### src/rtl/multi_channel_signal_shifter_pkg.sv
// signal_shifter_pkg: channel state type, register map and CTRL bit positions
package signal_shifter_pkg;
  typedef enum logic [1:0] {IDLE, COUNT, DELAY, PULSE} ch_state_t;
  localparam logic [1:0] REG_DELAY = 2'd0;
  localparam logic [1:0] REG_EVENT = 2'd1;
  localparam logic [1:0] REG_WIDTH = 2'd2;
  localparam logic [1:0] REG_CTRL  = 2'd3;
  localparam int CTRL_EN  = 0;
  localparam int CTRL_POL = 1;
endpackage

### src/rtl/multi_channel_signal_shifter_if.sv
// multi_channel_signal_shifter_if: register write port
//   cfg_we   one-cycle write strobe
//   cfg_ch   target channel
//   cfg_addr register select (DELAY/EVENT/WIDTH/CTRL)
//   cfg_data LSB-aligned write data
interface multi_channel_signal_shifter_if #(
  parameter int CH_W = 2
);
  logic            cfg_we;
  logic [CH_W-1:0] cfg_ch;
  logic [1:0]      cfg_addr;
  logic [31:0]     cfg_data;
  modport master (output cfg_we, cfg_ch, cfg_addr, cfg_data);
  modport slave  (input  cfg_we, cfg_ch, cfg_addr, cfg_data);
endinterface

### src/rtl/multi_channel_signal_shifter_channel.sv
// signal_shifter_channel: one edge-counting delayed-pulse generator
//   clk, reset    clock, synchronous active-high reset
//   trig_i        asynchronous trigger input
//   we_i          write strobe already decoded for this channel
//   addr_i/data_i register select and write data
//   pulse_o       output pulse (high while in PULSE)
//   busy_o        high while in DELAY or PULSE
//   miss_o        saturating missed-edge count (SHIFTER_MISS_CNT_EN only)
module signal_shifter_channel
  import signal_shifter_pkg::*;
#(
  parameter int MAX_DELAY = 10000000,
  parameter int MAX_EVENT = 1023,
  parameter int MAX_WIDTH = 65535,
  parameter int MISS_W    = 16
) (
  input  logic        clk,
  input  logic        reset,
  input  logic        trig_i,
  input  logic        we_i,
  input  logic [1:0]  addr_i,
  input  logic [31:0] data_i,
  output logic        pulse_o,
  output logic        busy_o
`ifdef SHIFTER_MISS_CNT_EN
  ,
  output logic [MISS_W-1:0] miss_o
`endif
);
  localparam int DELAY_W = $clog2(MAX_DELAY + 1);
  localparam int EVENT_W = $clog2(MAX_EVENT + 1);
  localparam int WIDTH_W = $clog2(MAX_WIDTH + 1);
  logic [DELAY_W-1:0] delay_q, delay_d, dly_sh_q, dly_sh_d, dly_cnt_q, dly_cnt_d;
  logic [EVENT_W-1:0] event_q, event_d, ev_cnt_q, ev_cnt_d, n_eff;
  logic [WIDTH_W-1:0] width_q, width_d, wid_sh_q, wid_sh_d, pw_cnt_q, pw_cnt_d;
  logic [1:0]         ctrl_q, ctrl_d, sync_q;
  logic               hist_q, edge_w, fire;
  ch_state_t          state_q, state_d;
  logic               unused_data;
  assign unused_data = ^data_i[31:DELAY_W];
  always_comb begin
    delay_d = (we_i && addr_i == REG_DELAY) ? data_i[DELAY_W-1:0] : delay_q;
    event_d = (we_i && addr_i == REG_EVENT) ? data_i[EVENT_W-1:0] : event_q;
    width_d = (we_i && addr_i == REG_WIDTH) ? data_i[WIDTH_W-1:0] : width_q;
    ctrl_d  = (we_i && addr_i == REG_CTRL)  ? data_i[1:0]         : ctrl_q;
  end
  // hist always follows the synced value, so a polarity change never fabricates an edge
  assign edge_w = (sync_q[1] != hist_q) && (sync_q[1] == ~ctrl_q[CTRL_POL]);
  assign n_eff  = (event_q == '0) ? EVENT_W'(1) : event_q;
  // >= rather than == so lowering EVENT below the running count fires on the next edge
  assign fire   = edge_w && (ev_cnt_q >= n_eff - EVENT_W'(1));
  always_comb begin
    state_d   = state_q;
    ev_cnt_d  = ev_cnt_q;
    dly_cnt_d = dly_cnt_q;
    pw_cnt_d  = pw_cnt_q;
    dly_sh_d  = dly_sh_q;
    wid_sh_d  = wid_sh_q;
    case (state_q)
      IDLE: begin
        ev_cnt_d  = '0;
        dly_cnt_d = '0;
        pw_cnt_d  = '0;
        state_d   = ctrl_q[CTRL_EN] ? COUNT : IDLE;
      end
      COUNT: begin
        if (fire) begin
          state_d   = DELAY;
          ev_cnt_d  = n_eff;
          dly_cnt_d = '0;
          dly_sh_d  = delay_q;
          wid_sh_d  = (width_q == '0) ? WIDTH_W'(1) : width_q;
        end else if (edge_w) begin
          ev_cnt_d = ev_cnt_q + EVENT_W'(1);
        end
      end
      DELAY: begin
        if (dly_cnt_q >= dly_sh_q) begin
          state_d  = PULSE;
          pw_cnt_d = WIDTH_W'(1);
        end else begin
          dly_cnt_d = dly_cnt_q + DELAY_W'(1);
        end
      end
      PULSE: begin
        if (pw_cnt_q >= wid_sh_q) begin
          state_d  = COUNT;
          ev_cnt_d = '0;
        end else begin
          pw_cnt_d = pw_cnt_q + WIDTH_W'(1);
        end
      end
    endcase
    // disable acts on the incoming CTRL value so a running pulse is cut on the next cycle
    if (!ctrl_d[CTRL_EN]) begin
      state_d  = IDLE;
      ev_cnt_d = '0;
    end
  end
  always_ff @(posedge clk) begin
    if (reset) begin
      delay_q   <= '0;
      event_q   <= EVENT_W'(1);
      width_q   <= WIDTH_W'(1);
      ctrl_q    <= '0;
      sync_q    <= '0;
      hist_q    <= 1'b0;
      state_q   <= IDLE;
      ev_cnt_q  <= '0;
      dly_cnt_q <= '0;
      pw_cnt_q  <= '0;
      dly_sh_q  <= '0;
      wid_sh_q  <= '0;
    end else begin
      delay_q   <= delay_d;
      event_q   <= event_d;
      width_q   <= width_d;
      ctrl_q    <= ctrl_d;
      sync_q    <= {sync_q[0], trig_i};
      hist_q    <= sync_q[1];
      state_q   <= state_d;
      ev_cnt_q  <= ev_cnt_d;
      dly_cnt_q <= dly_cnt_d;
      pw_cnt_q  <= pw_cnt_d;
      dly_sh_q  <= dly_sh_d;
      wid_sh_q  <= wid_sh_d;
    end
  end
  assign pulse_o = state_q == PULSE;
  assign busy_o  = (state_q == DELAY) || (state_q == PULSE);
`ifdef SHIFTER_MISS_CNT_EN
  logic [MISS_W-1:0] miss_q, miss_d;
  always_comb
    miss_d = (we_i && addr_i == REG_CTRL) ? '0 :
             (edge_w && busy_o && ~&miss_q) ? miss_q + MISS_W'(1) : miss_q;
  always_ff @(posedge clk) miss_q <= reset ? '0 : miss_d;
  assign miss_o = miss_q;
`endif
endmodule

### src/rtl/multi_channel_signal_shifter.sv
// multi_channel_signal_shifter: NUM_CH independent edge-counting delayed-pulse generators
//   clk, reset  clock, synchronous active-high reset
//   trig_in     asynchronous trigger inputs, one per channel
//   cfg         register write port (slave side)
//   out_pulse   per-channel output pulses
//   busy        per-channel DELAY/PULSE indication
//   miss_cnt    per-channel missed-edge counters, ch0 in LSBs
//               (present only when SHIFTER_MISS_CNT_EN is defined)
module multi_channel_signal_shifter
  import signal_shifter_pkg::*;
#(
  parameter int NUM_CH    = 4,
  parameter int MAX_DELAY = 10000000,
  parameter int MAX_EVENT = 1023,
  parameter int MAX_WIDTH = 65535,
  parameter int MISS_W    = 16
) (
  input  logic                    clk,
  input  logic                    reset,
  input  logic [NUM_CH-1:0]       trig_in,
  multi_channel_signal_shifter_if.slave cfg,
  output logic [NUM_CH-1:0]       out_pulse,
  output logic [NUM_CH-1:0]       busy
`ifdef SHIFTER_MISS_CNT_EN
  ,
  output logic [NUM_CH*MISS_W-1:0] miss_cnt
`endif
);
  localparam int CH_W = (NUM_CH > 1) ? $clog2(NUM_CH) : 1;
  for (genvar c = 0; c < NUM_CH; c++) begin : g_ch
    signal_shifter_channel #(
      .MAX_DELAY (MAX_DELAY),
      .MAX_EVENT (MAX_EVENT),
      .MAX_WIDTH (MAX_WIDTH),
      .MISS_W    (MISS_W)
    ) u_ch (
      .clk     (clk),
      .reset   (reset),
      .trig_i  (trig_in[c]),
      .we_i    (cfg.cfg_we && cfg.cfg_ch == CH_W'(c)),
      .addr_i  (cfg.cfg_addr),
      .data_i  (cfg.cfg_data),
      .pulse_o (out_pulse[c]),
      .busy_o  (busy[c])
`ifdef SHIFTER_MISS_CNT_EN
      ,
      .miss_o  (miss_cnt[c*MISS_W +: MISS_W])
`endif
    );
  end
endmodule

### src/flat_wrapper.sv
// flat-port wrapper written by rule: the top's interface ports become plain ports
module multi_channel_signal_shifter_flat import signal_shifter_pkg::*;
#(
  parameter int NUM_CH    = 4,
  parameter int MAX_DELAY = 10000000,
  parameter int MAX_EVENT = 1023,
  parameter int MAX_WIDTH = 65535,
  parameter int MISS_W    = 16
)
  (clk, reset, trig_in, out_pulse, busy, cfg_cfg_we, cfg_cfg_ch, cfg_cfg_addr, cfg_cfg_data);
  multi_channel_signal_shifter_if #(.CH_W(2)) cfg_i ();
  input  logic clk;
  input  logic reset;
  input  logic [NUM_CH-1:0] trig_in;
  output logic [NUM_CH-1:0] out_pulse;
  output logic [NUM_CH-1:0] busy;
  input wire logic [$bits(cfg_i.cfg_we)-1:0] cfg_cfg_we;
  input wire logic [$bits(cfg_i.cfg_ch)-1:0] cfg_cfg_ch;
  input wire logic [$bits(cfg_i.cfg_addr)-1:0] cfg_cfg_addr;
  input wire logic [$bits(cfg_i.cfg_data)-1:0] cfg_cfg_data;
  assign cfg_i.cfg_we = cfg_cfg_we;
  assign cfg_i.cfg_ch = cfg_cfg_ch;
  assign cfg_i.cfg_addr = cfg_cfg_addr;
  assign cfg_i.cfg_data = cfg_cfg_data;
  multi_channel_signal_shifter #(.NUM_CH(NUM_CH), .MAX_DELAY(MAX_DELAY), .MAX_EVENT(MAX_EVENT), .MAX_WIDTH(MAX_WIDTH), .MISS_W(MISS_W)) u_core (.clk(clk), .reset(reset), .trig_in(trig_in), .cfg(cfg_i), .out_pulse(out_pulse), .busy(busy));
endmodule
### config.mk
export PLATFORM = ihp-sg13g2
export DESIGN_NAME = multi_channel_signal_shifter_flat
export DESIGN_NICKNAME = d
export VERILOG_FILES = /design/src/rtl/multi_channel_signal_shifter_pkg.sv /design/src/rtl/multi_channel_signal_shifter_if.sv /design/src/rtl/multi_channel_signal_shifter_channel.sv /design/src/rtl/multi_channel_signal_shifter.sv /design/src/flat_wrapper.sv
export SDC_FILE = /design/constraint.sdc
export NUM_CORES = 2
export LEC_CHECK = 0
export BUFFER_PORTS_ARGS = -buffer_cell sg13g2_buf_2
export CAP_MARGIN = 40
export CORE_MARGIN = 24
export CORE_UTILIZATION = 47
export CTS_CLUSTER_SIZE = 7
export DETAILED_ROUTE_END_ITERATION = 8
export PLACE_DENSITY_LB_ADDON = 0.15
export SYNTH_ARGS = -nofsm -noshare
export SYNTH_HDL_FRONTEND = slang
export SYNTH_SLANG_ARGS = --single-unit
### constraint.sdc
create_clock -name clk -period 3 [get_ports clk]
set_input_delay 0.15 -clock clk [delete_from_list [all_inputs] [get_ports clk]]
set_output_delay 0.15 -clock clk [all_outputs]
set_load 0.01 [all_outputs]
* After elaboration in Yosys (flattened, before gate mapping) *
Index checks and enable logic that the tools add are counted.

storage, ports and cells
  bits in registers = 588
  input bits = 43
  output and inout bits = 8

operators by class
  $add $sub $neg = 16
  $lt $le $gt $ge = 12
  equal/unequal tests = 50
  mux-type cells = 72
  bitwise operators = 8
  reductions and logical operators = 82

operator list
  operator                                                               count
  24-bit one-hot mux with 3 select lines                                 4
  16-bit 2-to-1 mux                                                      12
  24-bit 2-to-1 mux                                                      8
  16-bit one-hot mux with 3 select lines                                 4
  10-bit 2-to-1 mux                                                      16
  10-bit one-hot mux with 3 select lines                                 4
  24-bit by 1-bit adder with 24-bit output (second input constant)       4
  24-bit >= comparator                                                   4
  16-bit by 1-bit adder with 16-bit output (second input constant)       4
  16-bit >= comparator                                                   4
  16-bit logical NOT                                                     4
  3-bit AND reduction                                                    16
  10-bit by 1-bit adder with 10-bit output (second input constant)       4
  10-bit >= comparator                                                   4
  10-bit logical NOT                                                     4
  10-bit by 1-bit subtractor with 10-bit output (second input constant)  4
  3-bit nonzero test                                                     12
  2-bit != test (second input constant)                                  16
  2-bit one-hot mux with 4 select lines                                  4
  1-bit logical AND                                                      28
  2-bit == test (second input constant)                                  12
  2-bit 2-to-1 mux                                                       12
  2-bit by 1-bit == test with 1-bit output (second input constant)       6
  2-bit logical NOT                                                      6
  9 further kinds                                                        44

* Longest topological paths before layout *
  depth in word-level cells = 7
  gate-level depth with buffers = 17
  depth with buffers taken out = 10

* Cells and area by module *
A second synthesis with hierarchy kept.

second synthesis, totals
  cells, all modules = 4,337
  area total of the unflattened synthesis = 62,761.1 µm²

by module, submodules not included
  module                                            times used  cells an instance  area an instance (µm²)  seq. area each (µm²)
  signal_shifter_channel (u_core.g_ch[0].u_ch ...)  3           1,101              15,867.5                7,201.4
  signal_shifter_channel (u_core.g_ch[3].u_ch)      1           1,028              15,097.1                7,201.4
  multi_channel_signal_shifter                      1           6                  61.7                    0.0

* Worst setup path before layout *
Ideal clock, no wire load.

  path type = register to register
  start = register u_core.g_ch[3].u_ch.event_q[0]
  end = register u_core.g_ch[3].u_ch.dly_cnt_q[19]
  library setup time = 0.122 ns
  arrival time = 1.970 ns
  required time = 2.878 ns
  slack = 0.909 ns
  stages on the path, launching flop included = 15
  path buffers = 4
  period minus slack after synthesis = 2.091 ns
  cells stage by stage = dfrbpq_1 > buf_16 > or4_1 > buf_1 > nor3_1 > mux2_2 > a221oi_1 > o21ai_1 > nor4_2 > or3_1 > buf_8 > nand4_1 > buf_4 > nor3_2 > mux2_1

between the ends
  longest elaborated chain between the ends = 7

ends and longest elaborated chain
  element                                            RTL line                                     text
  start: declaration                                 multi_channel_signal_shifter_channel.sv:34   logic [EVENT_W-1:0] event_q, event_d, ev_cnt_q, ev_cnt_d, n_eff;
  start signal: assignment                           multi_channel_signal_shifter_channel.sv:116  event_q <= event_d;
  10-bit logical NOT                                 multi_channel_signal_shifter_channel.sv:49   assign n_eff = (event_q == '0) ? EVENT_W'(1) : event_q;
  10-bit 2-to-1 mux (*)                              multi_channel_signal_shifter_channel.sv:49
  10-bit by 1-bit subtractor with 10-bit output (*)  multi_channel_signal_shifter_channel.sv:51   assign fire = edge_w && (ev_cnt_q >= n_eff - EVENT_W'(1));
  10-bit >= comparator (*)                           multi_channel_signal_shifter_channel.sv:51
  1-bit logical AND (*)                              multi_channel_signal_shifter_channel.sv:51
  2-bit != test (no line) (*)                        --
  3-bit AND reduction (no line) (*)                  --
  end signal: assignment                             multi_channel_signal_shifter_channel.sv:123  dly_cnt_q <= dly_cnt_d;
  end: declaration                                   multi_channel_signal_shifter_channel.sv:33   logic [DELAY_W-1:0] delay_q, delay_d, dly_sh_q, dly_sh_d, dly_cnt_q, dly_cnt_d;

Mark *: on every way between the ends. The rest lies on a longest branch, timed or not.
A chain may end at the register's enable or synchronous reset.

* Worst setup path in the final report *
  start = register u_core.g_ch[1].u_ch.event_q[6]
  end = register u_core.g_ch[1].u_ch.dly_cnt_q[18]

between the ends
  longest elaborated chain between the ends = 7

ends and longest elaborated chain
  element                                            RTL line
  start: declaration                                 multi_channel_signal_shifter_channel.sv:34
  start signal: assignment                           multi_channel_signal_shifter_channel.sv:116
  10-bit logical NOT                                 multi_channel_signal_shifter_channel.sv:49
  10-bit 2-to-1 mux (*)                              multi_channel_signal_shifter_channel.sv:49
  10-bit by 1-bit subtractor with 10-bit output (*)  multi_channel_signal_shifter_channel.sv:51
  10-bit >= comparator (*)                           multi_channel_signal_shifter_channel.sv:51
  1-bit logical AND (*)                              multi_channel_signal_shifter_channel.sv:51
  2-bit != test (no line) (*)                        --
  3-bit AND reduction (no line) (*)                  --
  end signal: assignment                             multi_channel_signal_shifter_channel.sv:123
  end: declaration                                   multi_channel_signal_shifter_channel.sv:33

Marked as above.

==> reports/results.txt <==
Outcome = finished, violations left
Failing checks = max-fanout violations
Cells along the critical path = nor4_2 -> nand3b_1 -> mux2_1 -> and3_1 -> nor4_1 -> a221oi_1 -> o21ai_1 -> a21oi_2 -> or2_1 -> buf_1 -> a21oi_2
Hold EP = u_core.g_ch[0].u_ch.delay_q[21]
Combinational Power Share = 0.021
Cells after synthesis = 4286
Cell Area, Synth = 0.0620 mm^2
Avg WL per Cell = 24.9 um
Synthesized area per cell = 14.5 um^2
Unique masters post-synth = 39
WL final = 120000 um
Clk pin slew, worst setup/hold paths = 20 ps
Total power = 19.1 mW
Leakage power = 4090 nW
Worst IR drop on VDD = 7.22 mV
Data required, critical path = 3210 ps
Crit Path Max Fanout = 8
Largest net degree at the start of global routing = 17
I/O pins = 51
Number of max-cap violations = 0
Clock network power share = 0.420
1st-iter DRT viols = 1381
Post-DP HPWL = 90400 um
Crit Path Category = reg -> reg
FF+latch count, synth = 588
Worst r2r src = u_core.g_ch[1].u_ch.event_q[6]
Switching pwr = 2.90 mW
Hold_sp = cfg_cfg_data[21]
Nets = 4848
Fillers = 7435
WP data arrival = 2880 ps
Initial Util = 0.476
Power density over the cells = 275 mW/mm^2
Final worst-path cycle share = 0.889
CP startpoint kind = flop
R2R depth = 11
Tmin final = 2670 ps
CP max stage cell = o21ai_1
CTS tree = done
FF/Latch Area = 0.0288 mm^2
Reg-to-reg critical path endpoint = u_core.g_ch[1].u_ch.dly_cnt_q[18]
Die H = 411 um
Gr usage total = 0.0904
Worst-skew pair later-pin latency = 350 ps
Pins Over Slew Limit = 0
Post CTS Setup Buffer Count = 0
Die area = 0.169 mm^2
Layout area overhead = 11.9%
Slowest stage delay, CP = 400 ps
Antenna violations before repair = 0
Worst hold path type = in -> reg
Share of cells above drive strength 1 = 0.0451
Slew Limit Headroom = 0.775
Top cell type's share of synthesized area = 0.465
Crit. End Element = flop
Diodes inserted = 0
First-pass GRT wire length = 187000 um
Yosys warnings = 1
Chip Width = 411 um
Hold path depth = 3
RSZ-0062 raised after global routing = no
Reg power frac = 0.559
Max-fanout violation count = 1
Slew @ Worst Pin = 565 ps
Synth area leader = dfrbpq_1
TAP cells = 0
Via density = 5.89
Post-DRT Antenna Nets = 0
TritonCTS Buffers = 101
GPL Wtd Cong = 0.482
Maximum clock rate = 0.375 GHz
Top cells by area, synth = dfrbpq_1 (46%), nand2_1 (10%), a21oi_1 (8.1%), buf_1 (4.2%), o21ai_1 (3.7%)
Root buffer cell = buf_16
Number of hold violations in the final report = 0
Top cell by count, worst path = a21oi_2
Sequential share of the synthesized area = 0.465
Multi-input combinational cell area = 0.0274 mm^2
Endpoints failing setup = 0
Maximum clock path buffer count = 3
Main synth FF type = dfrbpq_1
DRC = 0
Switching Share = 0.152
WHS = 70.0 ps
Drt first pass iters = 5
Pint = 16.2 mW
Number of global-route vias before repair = 28500
FF-to-FF setup slack = 330 ps
Skew final = 16.9 ps
Via count = 28400
Fin Setup TNS = 0 ps
Port Buffers = 42
H-Tree Depth = 4
GR Overflow Total = 0
Core ar. = 0.130 mm^2
CTS Sinks = 588
Core Rows = 95
[cells in the mapped netlist (48+ instances only)]
master    number
nand2_1      863
dfrbpq_1     588
a21oi_1      557
buf_1        360
o21ai_1      253
nor2_1       231
inv_1        211
nor3_1       124
nand2b_1     121
nor2b_1      107
nand3_1       89
buf_2         68
a221oi_1      66
and2_1        61
buf_4         56
nand4_1       54
nor4_1        54
xnor2_1       49
mux2_1        48
or3_1         48
[placed cells by master, fill, tap and decap left out, types with 9 or more instances in the layout]
cell type	Yosys	final
mux2_1	48	48
and2_1	61	61
dfrbpq_1	588	588
and4_1	27	27
a221oi_1	66	66
inv_1	211	211
buf_1	360	272
nor3_1	124	124
buf_2	68	51
nand4_1	54	54
xor2_1	23	23
or4_1	12	12
o21ai_1	253	253
nor4_2	9	9
a21o_1	29	29
nor2b_1	107	107
nand3b_1	20	20
nand3_1	89	89
xnor2_1	49	49
nor4_1	54	54
and3_1	22	22
or3_1	48	48
or2_1	37	37
nand2b_1	121	121
a21oi_2	14	14
nor2_1	231	231
buf_16	3	113
tiehi	1	588
nand2_1	863	863
a22oi_1	36	36
nor2_2	14	14
a21oi_1	557	557
[repair_timing]
item                                    in CTS  in global routing
resized for setup                            0                  0
endpoints found under the hold margin        8                  0
endpoints found under the setup margin       0                  0
hold buffers                                 8                  0
[worst max-delay path by stage]
stage / slack [ps] / depth (start not counted) / to / startpoint
2_1_floorplan: 910 / 14 / u_core.g_ch[3].u_ch.dly_cnt_q[19] / u_core.g_ch[3].u_ch.event_q[0]
3_3_place_gp: 380 / 11 / u_core.g_ch[1].u_ch.dly_cnt_q[17] / u_core.g_ch[1].u_ch.event_q[6]
3_5_place_dp: 340 / 11 / u_core.g_ch[1].u_ch.dly_cnt_q[17] / u_core.g_ch[1].u_ch.event_q[6]
4_1_cts: 330 / 11 / u_core.g_ch[1].u_ch.dly_cnt_q[18] / u_core.g_ch[1].u_ch.event_q[6]
5_1_grt: 60 / 11 / u_core.g_ch[1].u_ch.dly_cnt_q[12] / u_core.g_ch[1].u_ch.event_q[6]
6_report: 330 / 11 / u_core.g_ch[1].u_ch.dly_cnt_q[18] / u_core.g_ch[1].u_ch.event_q[6]
[power groups by stage]
stage          clock, mW  combinational (mW)  sequential [mW]
2_1_floorplan          0               0.259             10.8
3_3_place_gp           0               0.383             10.8
3_5_place_dp           0               0.384             10.8
4_1_cts             8.11               0.392             10.7
5_1_grt             8.41               0.453             10.7
6_report            8.03               0.400             10.7
[flip-flops by register name (all words and copies together), names as in the netlist]
name / cells
u_core.g_ch.u_ch.pw_cnt_q: 64
u_core.g_ch.u_ch.state_q: 8
u_core.g_ch.u_ch.dly_cnt_q: 96
u_core.g_ch.u_ch.hist_q: 4
u_core.g_ch.u_ch.event_q: 40
u_core.g_ch.u_ch.width_q: 64
u_core.g_ch.u_ch.ev_cnt_q: 40
u_core.g_ch.u_ch.sync_q: 8
u_core.g_ch.u_ch.delay_q: 96
u_core.g_ch.u_ch.wid_sh_q: 64
u_core.g_ch.u_ch.dly_sh_q: 96
u_core.g_ch.u_ch.ctrl_q: 8
[metal layers]
| layer | vias to the layer above | wire [um] | track usage |
|---|---|---|---|
| Metal2 | 12800 | 62600 | 0.217 |
| Metal1 | 15100 | - | - |
| Metal3 | 451 | 54400 | 0.150 |
| Metal4 | 8 | 2790 | 0.000983 |
| Metal5 | - | 36 | 0 |
[worst max-delay path, delay by kind of cell, from the launching register on]
kind | cells | cell delay, ps
buffers and inverters | 1 | 250
DFF | 1 | 240
muxes | 1 | 180
and+or+nand+nor | 5 | 1050
AOI/OAI and AO/OA | 4 | 830
[through the flow]
stage               area, um^2  setup WS (ps)  std cells  utilization
CTS                      69400            327       4815        0.533
global placement         64100            376       4691        0.492
detailed placement       64200            341       4694        0.492
floorplan                66300            909       4873            -
global route             69400           63.2       4815        0.533
finish                   69400            334       4815        0.533
[final cells by class]
| class | instances | share of cell area |
|---|---|---|
| Clock buffer | 113 | 0.0738 |
| Inverter | 213 | 0.0168 |
| Multi-Input combinational cell | 2979 | 0.395 |
| Sequential cell | 588 | 0.415 |
| Tie cell | 588 | 0.0615 |
| Timing Repair Buffer | 334 | 0.0377 |
[kinds of logic (layout without fill, tap and decap cells)]
| logic type | after synthesis | count (layout) | share of synthesized area |
|---|---|---|---|
| buf+inv | 718 | 660 | 0.0930 |
| mux | 49 | 49 | 0.0144 |
| simple gates | 1903 | 1903 | 0.262 |
| compound gates | 955 | 955 | 0.149 |
| flops | 588 | 588 | 0.465 |
| other cells | 1 | 588 | 0.000117 |
| xor+xnor | 72 | 72 | 0.0169 |
(Power assumes the default switching activity.)
